$ cat config.mk
export PLATFORM = ihp-sg13g2
export DESIGN_NAME = serial_subtractor_flat
export DESIGN_NICKNAME = d
export VERILOG_FILES = /design/src/rtl/serial_subtractor_if.sv /design/src/rtl/serial_subtractor.sv /design/src/flat_wrapper.sv
export SDC_FILE = /design/constraint.sdc
export NUM_CORES = 1
export LEC_CHECK = 0
export ABC_AREA = 1
export BUFFER_PORTS_ARGS = -buffer_cell sg13g2_buf_2
export CORE_MARGIN = 24
export CORE_UTILIZATION = 40
export CTS_BUF_LIST = sg13g2_buf_4 sg13g2_buf_8 sg13g2_buf_16
export CTS_CLUSTER_SIZE = 5
export DETAILED_ROUTE_END_ITERATION = 8
export SYNTH_ARGS = -nofsm -noshare
export SYNTH_HDL_FRONTEND = slang
export SYNTH_SLANG_ARGS = --single-unit
$ cat constraint.sdc
create_clock -name clk -period 2.1 [get_ports clk]
set_input_delay 0 -clock clk [delete_from_list [all_inputs] [get_ports clk]]
set_output_delay 0 -clock clk [all_outputs]
set_load 0.02 [all_outputs]
$ cat src/rtl/serial_subtractor_if.sv
// Handshake and operand/result bundle for the bit-serial subtractor.
// The overflow output V exists only when OVERFLOW_FLAG_EN is defined.
interface serial_subtractor_if #(
    parameter int WIDTH = 8
);
    logic             start;
    logic [WIDTH-1:0] A;
    logic [WIDTH-1:0] B;
    logic             Bin;
    logic [WIDTH-1:0] D;
    logic             Bout;
    logic             busy;
    logic             done;
`ifdef OVERFLOW_FLAG_EN
    logic             V;
`endif

    modport master (
        output start, A, B, Bin,
`ifdef OVERFLOW_FLAG_EN
        input  V,
`endif
        input  D, Bout, busy, done
    );

    modport slave (
        input  start, A, B, Bin,
`ifdef OVERFLOW_FLAG_EN
        output V,
`endif
        output D, Bout, busy, done
    );
endinterface

$ cat src/rtl/serial_subtractor.sv
// Bit-serial D = A - B - Bin, one full-subtractor cell, LSB first; OVERFLOW_FLAG_EN adds V.
// Latency: WIDTH+1 cycles from accepted start to the one-cycle done pulse.
// Backpressure: start is only accepted in IDLE or DONE; start while busy is dropped.
module serial_subtractor #(
    parameter int WIDTH = 8
) (
    input  logic                 clk,
    input  logic                 reset,
    serial_subtractor_if.slave   sub
);
    localparam int CW = $clog2(WIDTH) + 1;

    typedef enum logic [1:0] {
        IDLE = 2'd0,
        RUN  = 2'd1,
        DONE = 2'd2
    } state_t;

    state_t           state;
    state_t           state_nxt;
    logic [WIDTH-1:0] a_sh;
    logic [WIDTH-1:0] b_sh;
    logic [WIDTH-2:0] r_sh;
    logic [WIDTH-1:0] r_full;
    logic [CW-1:0]    count;
    logic             borrow;
    logic             borrow_nxt;
    logic             d_bit;
    logic             accept;
    logic             last;
    logic [WIDTH-1:0] d_q;
    logic             bout_q;
`ifdef OVERFLOW_FLAG_EN
    logic             a_msb;
    logic             b_msb;
    logic             v_q;
`endif

    always_comb begin
        accept     = sub.start && ((state == IDLE) || (state == DONE));
        last       = (state == RUN) && (count == CW'(WIDTH - 1));
        d_bit      = a_sh[0] ^ b_sh[0] ^ borrow;
        borrow_nxt = (~a_sh[0] & b_sh[0]) | (~(a_sh[0] ^ b_sh[0]) & borrow);
        // The new bit enters at the MSB; after WIDTH shifts r_full is the whole result.
        r_full     = {d_bit, r_sh};
        state_nxt  = state;
        case (state)
            IDLE:    if (accept) state_nxt = RUN;
            RUN:     if (last)   state_nxt = DONE;
            DONE:    state_nxt = accept ? RUN : IDLE;
            default: state_nxt = IDLE;
        endcase
    end

    always_ff @(posedge clk) begin
        if (reset) begin
            state  <= IDLE;
            a_sh   <= '0;
            b_sh   <= '0;
            r_sh   <= '0;
            count  <= '0;
            borrow <= 1'b0;
            d_q    <= '0;
            bout_q <= 1'b0;
`ifdef OVERFLOW_FLAG_EN
            a_msb  <= 1'b0;
            b_msb  <= 1'b0;
            v_q    <= 1'b0;
`endif
        end else begin
            state <= state_nxt;
            if (accept) begin
                a_sh   <= sub.A;
                b_sh   <= sub.B;
                borrow <= sub.Bin;
                count  <= '0;
`ifdef OVERFLOW_FLAG_EN
                a_msb  <= sub.A[WIDTH-1];
                b_msb  <= sub.B[WIDTH-1];
`endif
            end else if (state == RUN) begin
                a_sh   <= a_sh >> 1;
                b_sh   <= b_sh >> 1;
                borrow <= borrow_nxt;
                r_sh   <= r_full[WIDTH-1:1];
                count  <= count + CW'(1);
                // Results only move on completion, so they stay valid across a new start.
                if (last) begin
                    d_q    <= r_full;
                    bout_q <= borrow_nxt;
`ifdef OVERFLOW_FLAG_EN
                    v_q    <= (a_msb ^ b_msb) & (a_msb ^ d_bit);
`endif
                end
            end
        end
    end

    assign sub.D    = d_q;
    assign sub.Bout = bout_q;
    assign sub.busy = (state == RUN);
    assign sub.done = (state == DONE);
`ifdef OVERFLOW_FLAG_EN
    assign sub.V    = v_q;
`endif
endmodule

$ cat src/flat_wrapper.sv
// flat-port wrapper written by rule: the top's interface ports become plain ports
module serial_subtractor_flat 
#(
    parameter int WIDTH = 8
)
  (clk, reset, sub_start, sub_A, sub_B, sub_Bin, sub_D, sub_Bout, sub_busy, sub_done);
  serial_subtractor_if #(.WIDTH(WIDTH)) sub_i ();
  input  logic clk;
  input  logic reset;
  input wire logic [$bits(sub_i.start)-1:0] sub_start;
  input wire logic [$bits(sub_i.A)-1:0] sub_A;
  input wire logic [$bits(sub_i.B)-1:0] sub_B;
  input wire logic [$bits(sub_i.Bin)-1:0] sub_Bin;
  output wire logic [$bits(sub_i.D)-1:0] sub_D;
  output wire logic [$bits(sub_i.Bout)-1:0] sub_Bout;
  output wire logic [$bits(sub_i.busy)-1:0] sub_busy;
  output wire logic [$bits(sub_i.done)-1:0] sub_done;
  assign sub_i.start = sub_start;
  assign sub_i.A = sub_A;
  assign sub_i.B = sub_B;
  assign sub_i.Bin = sub_Bin;
  assign sub_D = sub_i.D;
  assign sub_Bout = sub_i.Bout;
  assign sub_busy = sub_i.busy;
  assign sub_done = sub_i.done;
  serial_subtractor #(.WIDTH(WIDTH)) u_core (.clk(clk), .reset(reset), .sub(sub_i));
endmodule
$ cat ihp-sg13g2_excerpts/config.mk
# Excerpt of ihp-sg13g2/config.mk
# The design's config.mk overrides what is set with ?=.
export DONT_USE_CELLS += \
sg13g2_lgcp_1 \
sg13g2_sighold \
sg13g2_slgcp_1 \
sg13g2_dfrbp_2
export MIN_ROUTING_LAYER    ?= Metal2
export MAX_ROUTING_LAYER    ?= Metal5
$ cat ihp-sg13g2_excerpts/tech.lef
# Excerpt of ihp-sg13g2/lef/sg13g2_tech.lef
LAYER Metal2
  TYPE ROUTING ;
  DIRECTION VERTICAL ;
  PITCH 0.48 ;
  WIDTH 0.20 ;
END Metal2
LAYER Metal3
  TYPE ROUTING ;
  DIRECTION HORIZONTAL ;
  PITCH 0.42 ;
  WIDTH 0.20 ;
END Metal3
LAYER Metal4
  TYPE ROUTING ;
  DIRECTION VERTICAL ;
  PITCH 0.48 ;
  WIDTH 0.20 ;
END Metal4
LAYER Metal5
  TYPE ROUTING ;
  DIRECTION HORIZONTAL ;
  PITCH 0.42 ;
  WIDTH 0.20 ;
END Metal5
# Excerpt of ihp-sg13g2/lef/sg13g2_stdcell.lef
SITE CoreSite
  CLASS CORE ;
  SIZE 0.48 BY 3.78 ;
END CoreSite
$ cat ihp-sg13g2_excerpts/setRC.tcl
# Excerpt of ihp-sg13g2/setRC.tcl
# Resistance in kohm and capacitance in pF, per um of wire. Final timing uses extracted values instead.
set_layer_rc -layer Metal2 -resistance 2.53519E-03 -capacitance 1.69121E-04
set_layer_rc -layer Metal3 -resistance 1.54329E-03 -capacitance 1.82832E-04
set_layer_rc -layer Metal4 -resistance 6.31424E-04 -capacitance 1.66454E-04
set_layer_rc -layer Metal5 -resistance 6.84051E-04 -capacitance 8.57431E-05
set_wire_rc -signal -resistance 2.07259E-03 -capacitance 1.73072E-04
set_wire_rc -clock -resistance 2.48603E-03 -capacitance 1.44812E-04
$ cat ihp-sg13g2_excerpts/cells.lib
/* Parts of the Liberty data used for synthesis and timing (excerpt, values as in the source). It
   holds, for a selection of cell families, the type with the most instances after synthesis of run
   1. Some cells of the worst setup path after synthesis of run 1 are included. Some of that path's
   arcs have their delay table, with only the index points near the path's slews and loads. Further
   tables are examples, with their first few index points only. Other cells, attributes and tables
   are omitted. */
/* ihp-sg13g2/lib/sg13g2_stdcell_typ_1p20V_25C.lib */
library (sg13g2_stdcell_typ_1p20V_25C) {
  delay_model : table_lookup;
  capacitive_load_unit (1,pf);
  leakage_power_unit : "1pW";
  time_unit : "1ns";
  voltage_unit : "1V";
  input_threshold_pct_fall : 50;
  input_threshold_pct_rise : 50;
  nom_temperature : 25;
  nom_voltage : 1.2;
  output_threshold_pct_fall : 50;
  output_threshold_pct_rise : 50;
  slew_lower_threshold_pct_fall : 20;
  slew_lower_threshold_pct_rise : 20;
  slew_upper_threshold_pct_fall : 80;
  slew_upper_threshold_pct_rise : 80;
  operating_conditions (sg13g2_stdcell_typ_1p20V_25C) {
    process : 1;
    temperature : 25;
    voltage : 1.2;
  }
  power_lut_template (POWER_7x7ds1) {
    variable_1 : input_transition_time;
    variable_2 : total_output_net_capacitance;
  }
  lu_table_template (TIMING_DELAY_7x7ds1) {
    variable_1 : input_net_transition;
    variable_2 : total_output_net_capacitance;
  }
  power_lut_template (passive_POWER_7x1ds1) {
    variable_1 : input_transition_time;
  }
  cell (sg13g2_a21oi_1) {
    area : 9.072;
    cell_leakage_power : 114.477;
    pin (Y) {
      direction : "output";
      function : "!((A1*A2)+B1)";
      timing () {
        related_pin : "A1";
        timing_sense : negative_unate;
        timing_type : combinational;
        cell_rise (TIMING_DELAY_7x7ds1) {
          index_1 ("0.0186, 0.0966");
          index_2 ("0.001, 0.0234, 0.039");
          values ( \
            "0.0469102, 0.178703, 0.268736", \
            "0.0726478, 0.211162, 0.301619" \
          );
        }
      }
      internal_power () {
        related_pin : "B1";
        rise_power (POWER_7x7ds1) {
          index_1 ("0.0186, 0.0966");
          index_2 ("0.001, 0.0234");
          values ( \
            "0.00220478, 0.00264468", \
            "0.00214634, 0.00240001" \
          );
        }
      }
    }
    pin (A1) {
      direction : "input";
      capacitance : 0.00301392;
      rise_capacitance : 0.00298592;
      fall_capacitance : 0.00304192;
    }
    pin (A2) {
      direction : "input";
      capacitance : 0.00304949;
      rise_capacitance : 0.00309582;
      fall_capacitance : 0.00300316;
    }
    pin (B1) {
      direction : "input";
      capacitance : 0.00287829;
      rise_capacitance : 0.0029488;
      fall_capacitance : 0.00280779;
    }
  }
  cell (sg13g2_buf_8) {
    area : 23.5872;
    pin (X) {
      direction : "output";
      function : "A";
      timing () {
        related_pin : "A";
        timing_sense : positive_unate;
        timing_type : combinational;
        cell_fall (TIMING_DELAY_7x7ds1) {
          index_1 ("0.0186, 0.0966");
          index_2 ("0.001, 0.1872");
          values ( \
            "0.0630408, 0.128584", \
            "0.100198, 0.166951" \
          );
        }
      }
    }
    pin (A) {
      direction : "input";
      capacitance : 0.00856578;
      rise_capacitance : 0.00870885;
      fall_capacitance : 0.00842272;
    }
  }
  cell (sg13g2_dfrbpq_1) {
    area : 48.9888;
    cell_leakage_power : 510.516;
    pin (Q) {
      direction : "output";
      function : "IQ";
      timing () {
        related_pin : "CLK";
        timing_sense : non_unate;
        timing_type : rising_edge;
        cell_rise (TIMING_DELAY_7x7ds1) {
          index_1 ("0.0186, 0.0966");
          index_2 ("0.001, 0.0234");
          values ( \
            "0.156312, 0.221556", \
            "0.193883, 0.259702" \
          );
        }
      }
    }
    pin (CLK) {
      direction : "input";
      capacitance : 0.00276968;
      rise_capacitance : 0.00296935;
      fall_capacitance : 0.00253673;
      internal_power () {
        rise_power (passive_POWER_7x1ds1) {
          index_1 ("0.0186, 0.0966, 0.174");
          values ( \
            "0.0110468, 0.0106605, 0.0106869" \
          );
        }
      }
    }
    pin (D) {
      direction : "input";
      capacitance : 0.00141962;
      rise_capacitance : 0.00140953;
      fall_capacitance : 0.00142972;
    }
    pin (RESET_B) {
      direction : "input";
      capacitance : 0.00508666;
      rise_capacitance : 0.00509659;
      fall_capacitance : 0.00507838;
    }
    ff (IQ,IQN) {
      clear : "RESET_B'";
      clocked_on : "CLK";
      next_state : "D";
    }
  }
  cell (sg13g2_nand2_1) {
    area : 7.2576;
    cell_leakage_power : 81.2456;
    pin (Y) {
      direction : "output";
      function : "!(A*B)";
    }
    pin (A) {
      direction : "input";
      capacitance : 0.00288593;
      rise_capacitance : 0.00292764;
      fall_capacitance : 0.00284422;
    }
    pin (B) {
      direction : "input";
      capacitance : 0.00297812;
      rise_capacitance : 0.00309603;
      fall_capacitance : 0.0028602;
    }
  }
  cell (sg13g2_nor2_2) {
    area : 10.8864;
    pin (Y) {
      direction : "output";
      function : "!(A+B)";
      timing () {
        related_pin : "A";
        timing_sense : negative_unate;
        timing_type : combinational;
        cell_fall (TIMING_DELAY_7x7ds1) {
          index_1 ("0.0186, 0.0966");
          index_2 ("0.001, 0.0234, 0.039");
          values ( \
            "0.0236448, 0.0508169, 0.0683908", \
            "0.0488899, 0.091966, 0.11369" \
          );
        }
      }
      timing () {
        related_pin : "B";
        timing_sense : negative_unate;
        timing_type : combinational;
        cell_rise (TIMING_DELAY_7x7ds1) {
          index_1 ("0.0186, 0.0966");
          index_2 ("0.001, 0.0234, 0.039");
          values ( \
            "0.0310609, 0.0993172, 0.144975", \
            "0.0515849, 0.133242, 0.179925" \
          );
        }
      }
    }
    pin (A) {
      direction : "input";
      capacitance : 0.00580332;
      rise_capacitance : 0.0057576;
      fall_capacitance : 0.00584904;
    }
    pin (B) {
      direction : "input";
      capacitance : 0.00560432;
      rise_capacitance : 0.00575112;
      fall_capacitance : 0.00545751;
    }
  }
  cell (sg13g2_o21ai_1) {
    area : 9.072;
    cell_leakage_power : 126.64;
    pin (Y) {
      direction : "output";
      function : "!((A1+A2)*B1)";
    }
    pin (A1) {
      direction : "input";
      capacitance : 0.00337155;
      rise_capacitance : 0.00346418;
      fall_capacitance : 0.00327892;
    }
    pin (A2) {
      direction : "input";
      capacitance : 0.0033406;
      rise_capacitance : 0.00352754;
      fall_capacitance : 0.00315366;
    }
    pin (B1) {
      direction : "input";
      capacitance : 0.00320963;
      rise_capacitance : 0.00329962;
      fall_capacitance : 0.00311964;
    }
  }
}
# Cells and area after synthesis of run 1, for the excerpt's cell types
[synth_cells_by_type] lib_cell="dfrbpq_1" count=39 area_um2=1910.6
[synth_cells_by_type] lib_cell="nand2_1" count=31 area_um2=225.0
[synth_cells_by_type] lib_cell="a21oi_1" count=29 area_um2=263.1
[synth_cells_by_type] lib_cell="o21ai_1" count=28 area_um2=254.0
[synth_cells_by_type] lib_cell="nor2_2" count=4 area_um2=43.5
[synth_cells_by_type] lib_cell="buf_8" count=3 area_um2=70.8
[synth_cells_by_type] lib_cell="types not in the excerpt (17)" count=81 area_um2=662.1
[synth_cells_by_type] lib_cell="all cells" count=215 area_um2=3429.1

# Cell delays on the worst setup path before layout of run 1
# OpenSTA, ideal clock, no wires.
[synth_launch] kind="reg2reg" launch_clk_at_ns=0.0000
[synth_arcs] lib_cell="dfrbpq_1" pins="CLK->Q" edge_in_out="rise->rise" input_slew_ns=0.0000 load_pF=0.0205 arc_delay_ns=0.2040
[synth_arcs] lib_cell="nor2_2" pins="A->Y" edge_in_out="rise->fall" input_slew_ns=0.0920 load_pF=0.0112 arc_delay_ns=0.0667
[synth_arcs] lib_cell="buf_8" pins="A->X" edge_in_out="fall->fall" input_slew_ns=0.0427 load_pF=0.0318 arc_delay_ns=0.0854
[synth_arcs] lib_cell="nor2_2" pins="B->Y" edge_in_out="fall->rise" input_slew_ns=0.0282 load_pF=0.0201 arc_delay_ns=0.0933
[synth_arcs] lib_cell="buf_8" pins="A->X" edge_in_out="rise->rise" input_slew_ns=0.1014 load_pF=0.0325 arc_delay_ns=0.1077
[synth_arcs] lib_cell="a22oi_1" pins="B2->Y" edge_in_out="rise->fall" input_slew_ns=0.0332 load_pF=0.0030 arc_delay_ns=0.0482
[synth_arcs] lib_cell="a21oi_1" pins="A1->Y" edge_in_out="fall->rise" input_slew_ns=0.0457 load_pF=0.0014 arc_delay_ns=0.0583
[synth_path_end] arrival_ns=0.6636 required_ns=1.9737 path_slack_ns=1.3102

==> flow_metrics.py, run 1 <==
metrics = {
    "yosys": {
        "netlist_area_um2": 3430,
        "synth.avg_cell_area_um2": 15.9,
        "synthTopCellsByCount": "39 x dfrbpq_1, 31 x nand2_1, 29 x a21oi_1",
        "yosysMostFrequentCell": "dfrbpq_1",
        "netlist.area_leader.share_pct": 55.7,
        "synthFlopType": "dfrbpq_1",
        "synth_cells": 215,
        "yosys_warnings": 1,
        "synth_top_area_cell": "dfrbpq_1",
        "ys_seq_area_share_pct": 55.7,
        "ys_types": 23,
        "ys_ff_latch": 39,
        "synth_area_leaders": "dfrbpq_1 56%, a21oi_1 7.7%, o21ai_1 7.4%, nand2_1 6.6%, nor2_1 4.2%",
    },
    "min_path": {
        "hold_path_depth": 3,
        "whs_endpoint": "u_core.b_sh[6]",
        "hold_class": "in -> reg",
        "hold_start": "sub_B[6]",
    },
    "worst_setup_path": {
        "crit_chain": "nor2_2 -> buf_1 -> inv_1 -> buf_1 -> nand2b_1 -> nand3_1 -> a21oi_1",
        "r2r-end": "u_core.a_sh[6]",
        "r2r_start": "u_core.state[0]",
        "endpoint_kind": "register",
        "cp.buffers_inverters": 3,
        "rrSetupSlack_ps": 920,
        "r2r_cells": 7,
        "cp.required_ps": 2200,
        "path_common_cell": "buf_1",
        "slowest_stage": "dfrbpq_1",
        "cp_slowest_stage_delay_ps": 220,
        "crit_family": "buffers and inverters",
        "worst_setup_path_start_kind": "register",
        "cp_max_fo": 8,
        "critPathKind": "reg -> reg",
        "worst_ep_arrival_time_ps": 1280,
    },
    "drt": {
        "vias": 1546,
        "post-route-drc-count": 0,
        "via_per_inst": 5.04,
        "dr_wl_metal3_um": 2600,
        "wl_metal2_um": 3230,
        "drt-initial-drc-count": 73,
        "wl_per_cell_um": 19.2,
        "wl_um": 5890,
        "routed-wl-metal4_um": 59,
        "drt_pass1_iterations": 4,
        "ant_nets": 0,
    },
    "global_route": {
        "grt_max_degree": 9,
        "use_metal3_pct": 7.18,
        "busiest_layer": "Metal2",
        "grt_overflow_total": 0,
        "grt_pass1_wl_um": 9530,
        "antenna_found_initial": 0,
        "grt.metal4_usage_pct": 0,
        "grt_pass1_vias": 1626,
        "grt.total_usage_pct": 4.35,
        "use_metal2_pct": 10.6,
    },
    "clocking": {
        "root_buffer": "buf_4",
        "htree_levels": 3,
        "cts_tree": "done",
        "cts_buffers": 9,
        "clk_latency_ps": 220,
        "hold_buffers": 10,
        "clk_pin_slew_ps": 40,
        "clock_sinks": 39,
        "ctsResizeCount": 0,
        "cts_buffer_depth": 2,
        "cts_setup_buffers": 0,
    },
    "floorplanning": {
        "core_um2": 8010,
        "tap_cells": 0,
        "fp.dieW_um": 141,
        "fp-row-count": 23,
        "pin_count": 31,
        "start_util_pct": 42.8,
        "die_area_um2": 19800,
        "die_h_um": 141,
    },
    "sta": {
        "tightestPinTransition_ps": 175,
        "clock.fmax_ghz": 0.849,
        "hold_viol_final": 0,
        "setup_viol": 0,
        "drv_fanout": 0,
        "fin_skew_ps": 5.22,
        "slew_viol_final": 0,
        "tns_ps": 0,
        "grt_setup_unrepaired": "no",
        "period_needed_ps": 1180,
        "relSlewSlack_pct": 93.0,
        "timing.final.crit_share_pct": 56.1,
    },
    "run_status": {
        "status": "completed",
    },
    "pwr": {
        "peakVddDrop_uv": 5680,
        "p_leak_nw": 252,
        "powerDensity_nw_per_um2": 359,
    },
    "place": {
        "port_buffers": 30,
        "dpl.cell_count": 285,
        "dp_hpwl_um": 4560,
        "gp_congestion": 0.481,
    },
    "finish": {
        "final_util_pct": 53.0,
        "num-nets-final": 328,
        "antenna_cells": 0,
        "area_delta_synth_final_pct": 23.9,
        "layout.cells.non_filler": 307,
        "drive_above_1_share_pct": 16.9,
    },
    "job": {
        "maxCapViolations": 0,
    },
}
## worst max-delay path by stage
stage	cells after the start	from	to	slack, ps
global placement	7	u_core.state[0]	u_core.a_sh[6]	990
global route	7	u_core.state[0]	u_core.a_sh[6]	790
detailed placement	7	u_core.state[0]	u_core.a_sh[6]	910
floorplan	6	u_core.state[0]	u_core.b_sh[1]	1310
CTS	7	u_core.state[0]	u_core.a_sh[6]	910
finish	7	u_core.state[0]	u_core.a_sh[6]	920
## metrics by stage
step	total power, W	hold WS, ps	cell area (um2)	setup slack, ps
detailed placement	0.00120	182	3920	907
global route	0.00159	2.51	4250	787
CTS	0.00153	0.821	4210	909
floorplan	0.00118	52.7	3710	1310
finish	0.00152	16.5	4250	922
global placement	0.00120	182	3920	988
## worst min-delay path, cell delays in order
cell	delay [ps]
buf_2	60
o21ai_1	90
a21oi_1	60
## sequential cells by signal, summed over array words and instances (netlist names)
| name | count |
|---|---|
| u_core.borrow | 1 |
| u_core.a_sh | 8 |
| u_core.r_sh | 7 |
| u_core.state | 2 |
| u_core.sub.Bout | 1 |
| u_core.count | 4 |
| u_core.b_sh | 8 |
| u_core.sub.D | 8 |
## layer usage
metal,up-vias,part of all wire [%]
Metal2,659,55
Metal4,0,1.0
Metal5,-,0
Metal3,18,44
Metal1,869,-
## power breakdown
| group | switching [W] | internal [W] |
|---|---|---|
| clock network | 0.000158 | 0.000158 |
| logic | 0.0000803 | 0.0000570 |
| registers | 0.0000147 | 0.00105 |
## cell usage in the layout (no fill, tap or decap)
master / n
buf_1: 13
a22oi_1: 4
buf_4: 9
xnor2_1: 2
a21oi_1: 29
nand3_1: 1
nand2b_1: 6
nor3_2: 1
o21ai_1: 28
dfrbpq_1: 39
inv_2: 2
nor2b_1: 1
buf_2: 30
nor3_1: 6
tiehi: 39
inv_1: 24
nand2_1: 31
inv_4: 1
dlygate4sd3_1: 12
nor2_2: 4
nand2_2: 4
nand2b_2: 1
nor2_1: 20
## kinds of logic after synthesis
group | Yosys count | share of synthesized area (%)
DFF | 39 | 55.7
and+or+nand+nor | 75 | 17.9
buffers and inverters | 37 | 8.94
xor gates and xnor gates | 2 | 0.847
AOI/OAI and AO/OA | 61 | 16.3
other | 1 | 0.212
## final cells by class
class	count	area (um2)
fillers	471	3760
flip-flops and latches	39	1910
multi-input cells	138	1200
repair buffers	55	562
tie cells	39	283
inverters	26	151
clock buffers	9	131
clock inverters	1	5.44
(Power assumes the default switching activity.)
==> inputs of run 2 (changes only) <==
==> constraint.sdc (replaced) <==
create_clock -name clk -period 1 [get_ports clk]
set_input_delay 0 -clock clk [delete_from_list [all_inputs] [get_ports clk]]
set_output_delay 0 -clock clk [all_outputs]
set_load 0.02 [all_outputs]
==> run 2 against run 1 <==
  * Clock power is 110% higher
  * Sequential power increased by 110%
  * Sequential share of layout area decreased by 1.3 points
==> flow_metrics.py, run 2 (synthesized netlist as in run 1, its figures left out) <==
metrics = {
    "clocking": {
        "root_buffer": "buf_4",
        "cts_tree": "done",
        "htree_levels": 3,
        "clk_pin_slew_ps": 40,
        "cts_buffer_depth": 2,
        "clock_sinks": 39,
        "clk_latency_ps": 230,
        "cts_buffers": 9,
    },
    "finish": {
        "area_delta_synth_final_pct": 27.6,
        "post-route-cell-area_um2": 4370,
        "final_cell_mix": "39 x dfrbpq_1, 39 x tiehi, 33 x buf_2, 31 x nand2_1, 29 x a21oi_1",
        "drive_above_1_share_pct": 17.9,
        "antenna_cells": 0,
        "num-nets-final": 339,
        "layout.cells.non_filler": 318,
    },
    "floorplanning": {
        "pin_count": 31,
        "start_util_pct": 42.8,
        "fp-row-count": 23,
        "tap_cells": 0,
        "die_area_um2": 19800,
        "die_h_um": 141,
        "core_um2": 8010,
        "fp.dieW_um": 141,
    },
    "job": {
        "maxCapViolations": 0,
    },
    "sta": {
        "tightestPinTransition_ps": 169,
        "tns_ps": 0,
        "fin_skew_ps": 2.97,
        "grt_setup_unrepaired": "no",
        "period_needed_ps": 932,
        "clock.fmax_ghz": 1.07,
        "drv_fanout": 0,
        "setup_viol": 0,
        "slew_viol_final": 0,
        "timing.final.crit_share_pct": 93.2,
        "hold_viol_final": 0,
        "relSlewSlack_pct": 93.2,
    },
    "worst_setup_path": {
        "endpoint_kind": "register",
        "cp_max_fo": 8,
        "cp.required_ps": 1100,
        "r2r-end": "u_core.state[0]",
        "critPathKind": "reg -> reg",
        "r2r_start": "u_core.state[0]",
        "r2r_cells": 7,
        "rrSetupSlack_ps": 70,
        "worst_setup_path_start_kind": "register",
        "worst_ep_arrival_time_ps": 1030,
    },
    "min_path": {
        "hold_start": "sub_B[6]",
        "hold_class": "in -> reg",
        "hold_path_depth": 3,
        "whs_endpoint": "u_core.b_sh[6]",
    },
    "drt": {
        "wl_per_cell_um": 18.2,
        "via_per_inst": 4.95,
        "post-route-drc-count": 0,
        "ant_nets": 0,
        "drt-initial-drc-count": 67,
        "vias": 1575,
        "wl_um": 5800,
        "drt_pass1_iterations": 4,
    },
    "pwr": {
        "p_leak_nw": 242,
        "seq_power_share_pct": 69.7,
        "clkPwrFrac_pct": 20.7,
        "peakVddDrop_uv": 6970,
        "powerDensity_nw_per_um2": 736,
        "switchingPower_w": 0.000538,
        "p_int_w": 0.00268,
        "p_sw_share_pct": 16.7,
        "comb_power_share_pct": 9.6,
        "power.total_w": 0.00322,
    },
    "global_route": {
        "grt_overflow_total": 0,
        "grt_max_degree": 9,
        "antenna_found_initial": 0,
        "grt_pass1_vias": 1686,
        "grt.total_usage_pct": 4.37,
        "grt_pass1_wl_um": 9480,
    },
    "place": {
        "place_area_um2": 3980,
        "dpl.cell_count": 290,
        "port_buffers": 30,
        "dp_hpwl_um": 4370,
        "gp_congestion": 0.473,
    },
    "run_status": {
        "status": "completed",
    },
}
[run 2: changes by cell type in the layout (fill, tap and decap cells not counted), sizes merged]
cell / before / now
buf: 52 / 61
dlygate4sd3: 12 / 14
[run 2: timing repair]
action / 4_1_cts / 5_1_grt
setup buffers: 0 / 4
endpoints found under the hold margin: 16 / 0
hold buffers: 14 / 0
setup endpoints to repair: 0 / 4
resized for setup: 0 / 1
[run 2: power by group through the flow]
stage          Combinational [W]  Clock, W  Sequential [W]
2_1_floorplan           0.000207         0         0.00226
4_1_cts                 0.000305  0.000698         0.00224
6_report                0.000308  0.000668         0.00224
3_3_place_gp            0.000268         0         0.00227
3_5_place_dp            0.000272         0         0.00227
5_1_grt                 0.000349  0.000752         0.00225
[run 2: how the worst max path moves through the flow]
stage	startpoint	endpoint	slack (ps)	cells after the start
floorplan	u_core.state[0]	u_core.b_sh[1]	210	6
global placement	u_core.state[0]	u_core.a_sh[5]	100	5
detailed placement	u_core.state[0]	u_core.a_sh[5]	60	5
CTS	u_core.state[0]	u_core.a_sh[5]	40	5
global route	u_core.state[0]	u_core.sub.D[3]	0.02	7
finish	u_core.state[0]	u_core.state[0]	70	7
[run 2: per-layer routing]
metal | track usage, % | vias up | wire [um]
Metal1 | - | 890 | -
Metal2 | 10.8 | 669 | 3180
Metal3 | 7.11 | 16 | 2570
Metal4 | 0 | 0 | 45
Metal5 | 0 | - | 0
[run 2: stage by stage]
stage / hold WS [ps] / setup slack, ps / util [%]
after global placement: 180 / 105 / 49.7
after CTS: 1.63 / 36.4 / 54.2
after floorplan: 52.7 / 210 / -
after detailed placement: 178 / 57.9 / 49.7
after global routing: 19.9 / 0.0192 / 54.6
final: 11.0 / 68.4 / 54.6
[run 2: critical path: stages, from the launching register on]
cell	delay, ps
dfrbpq_1	230
inv_2	40
nor2_2	110
nor2_2	110
inv_4	60
buf_1	100
nand2_1	60
a21oi_1	80
[run 2: final cells by class]
cell class              instances  area [um2]
clock buffers                   9         131
clock inverters                 1        5.44
fillers                       486        3640
inverters                      26         151
multi-input cells             138        1200
flip-flops and latches         39        1910
tie cells                      39         283
repair buffers                 66         689
==> inputs of run 3 (changes only) <==
==> constraint.sdc (replaced) <==
create_clock -name clk -period 1 [get_ports clk]
set_input_delay 0.2 -clock clk [delete_from_list [all_inputs] [get_ports clk]]
set_output_delay 0.2 -clock clk [all_outputs]
set_load 0.02 [all_outputs]
==> run 3 against run 2 <==
  * Final cell count shrank 4.1%
  * Routed wire length shrank 5.0%
  * Fmax shrank 0.50%
==> flow_metrics.py, run 3 (synthesized netlist as in run 1, its figures left out) <==
metrics = {
    "pwr": {
        "peakVddDrop_uv": 5530,
        "powerDensity_nw_per_um2": 766,
        "p_leak_nw": 256,
    },
    "sta": {
        "tns_ps": 0,
        "fin_skew_ps": 4.50,
        "timing.final.crit_share_pct": 93.6,
        "finalWorstSetupSlack_ps": 63.7,
        "period_needed_ps": 936,
        "grt_setup_unrepaired": "yes",
        "tightestPinTransition_ps": 184,
        "setup_viol": 0,
        "hold_viol_final": 0,
        "relSlewSlack_pct": 92.6,
        "slew_viol_final": 0,
        "hold_slack_ps": 154,
        "drv_fanout": 0,
        "clock.fmax_ghz": 1.07,
    },
    "finish": {
        "num-nets-final": 326,
        "layout_commonest_cell": "tiehi",
        "final_cell_mix": "39 x tiehi, 38 x dfrbpq_1, 34 x buf_2, 31 x nand2_1, 29 x a21oi_1",
        "area_delta_synth_final_pct": 21.7,
        "fillers": 484,
        "drive_above_1_share_pct": 19.7,
        "antenna_cells": 0,
    },
    "drt": {
        "wl_um": 5510,
        "vias": 1513,
        "ant_nets": 0,
        "wl_per_cell_um": 18.1,
        "drt-initial-drc-count": 86,
        "post-route-drc-count": 0,
        "via_per_inst": 4.96,
        "drt_pass1_iterations": 4,
    },
    "clocking": {
        "root_buffer": "buf_4",
        "clk_latency_ps": 220,
        "cts_buffers": 9,
        "htree_levels": 3,
        "clock_sinks": 39,
        "cts_tree": "done",
        "cts_buffer_depth": 2,
        "hold_buffers": 0,
        "clk_pin_slew_ps": 40,
    },
    "worst_setup_path": {
        "cp_max_fo": 6,
        "cp.required_ps": 800,
        "worst_setup_path_start_kind": "register",
        "r2r-end": "u_core.borrow",
        "crit_path_end": "sub_busy",
        "r2r_start": "u_core.state[0]",
        "startpoint": "u_core.state[0]",
        "endpoint_kind": "output port",
        "rrSetupSlack_ps": 80,
        "critPathKind": "reg -> out",
        "r2r_cells": 8,
        "worst_ep_arrival_time_ps": 740,
    },
    "place": {
        "gp_congestion": 0.476,
        "dp_hpwl_um": 4340,
        "dp_slack_ps": 54.7,
        "port_buffers": 30,
    },
    "global_route": {
        "antenna_found_initial": 0,
        "grt.total_usage_pct": 4.09,
        "grt_pass1_vias": 1551,
        "grt_overflow_total": 0,
        "grt_max_degree": 9,
        "grt_pass1_wl_um": 8800,
    },
    "floorplanning": {
        "fp.dieW_um": 141,
        "fp-row-count": 23,
        "pin_count": 31,
        "die_area_um2": 19800,
        "core_um2": 8010,
        "die_h_um": 141,
        "start_util_pct": 42.8,
        "tap_cells": 0,
    },
    "run_status": {
        "status": "completed",
    },
    "job": {
        "maxCapViolations": 0,
    },
    "min_path": {
        "hold_class": "in -> reg",
    },
}
-- run 3: per-stage QoR --
stage                     util [%]  power, W  std cells  cell area, um2
final                         52.1   0.00320        305            4170
after global routing          52.1   0.00333        305            4170
after CTS                     51.6   0.00321        302            4140
after detailed placement      49.7   0.00254        291            3980
after global placement        49.7   0.00253        291            3980
after floorplan                  -   0.00247        253            3710
-- run 3: critical path: stages (launching register included) --
cell and delay, ps:
dfrbpq_2 220, inv_2 30, nor2_2 70, buf_8 90, buf_2 90
-- run 3: cell type report --
class                           count  area (um2)  area share [%]
Sequential cell                    39        1910            45.8
Multi-Input combinational cell    138        1200            28.9
Timing Repair Buffer               53         486            11.7
Tie cell                           39         283            6.78
Inverter                           26         151            3.61
Clock buffer                        9         131            3.13
Clock inverter                      1        5.44           0.130
-- run 3: layer usage --
metal	routed length [um]	GRT usage, %
Metal4	36	0
Metal5	0	0
Metal3	2560	7.11
Metal2	2910	9.48
-- run 3: how the worst min path moves through the flow --
| stage | from | end | slack (ps) | cells past startpoint |
|---|---|---|---|---|
| after CTS | sub_A[4] | u_core.a_sh[4] | 140 | 3 |
| after detailed placement | u_core.sub.D[5] | u_core.sub.D[5] | 280 | 2 |
| after floorplan | reset | u_core.a_sh[6] | 250 | 1 |
| after global routing | sub_A[4] | u_core.a_sh[4] | 140 | 3 |
| after global placement | u_core.sub.D[4] | u_core.sub.D[4] | 280 | 2 |
| final | sub_A[4] | u_core.a_sh[4] | 150 | 3 |
-- run 3: what timing repair did --
item / CTS / global route
setup buffers: 1 / 3
pin swaps: 1 / 1
resized for setup: 3 / 3
endpoints found under the setup margin: 1 / 18
-- run 3: report_power, final --
group | switching [W] | total (W) | internal, W
sequential | 0.0000290 | 0.00224 | 0.00222
combinational | 0.000167 | 0.000282 | 0.000116
clock | 0.000336 | 0.000668 | 0.000332
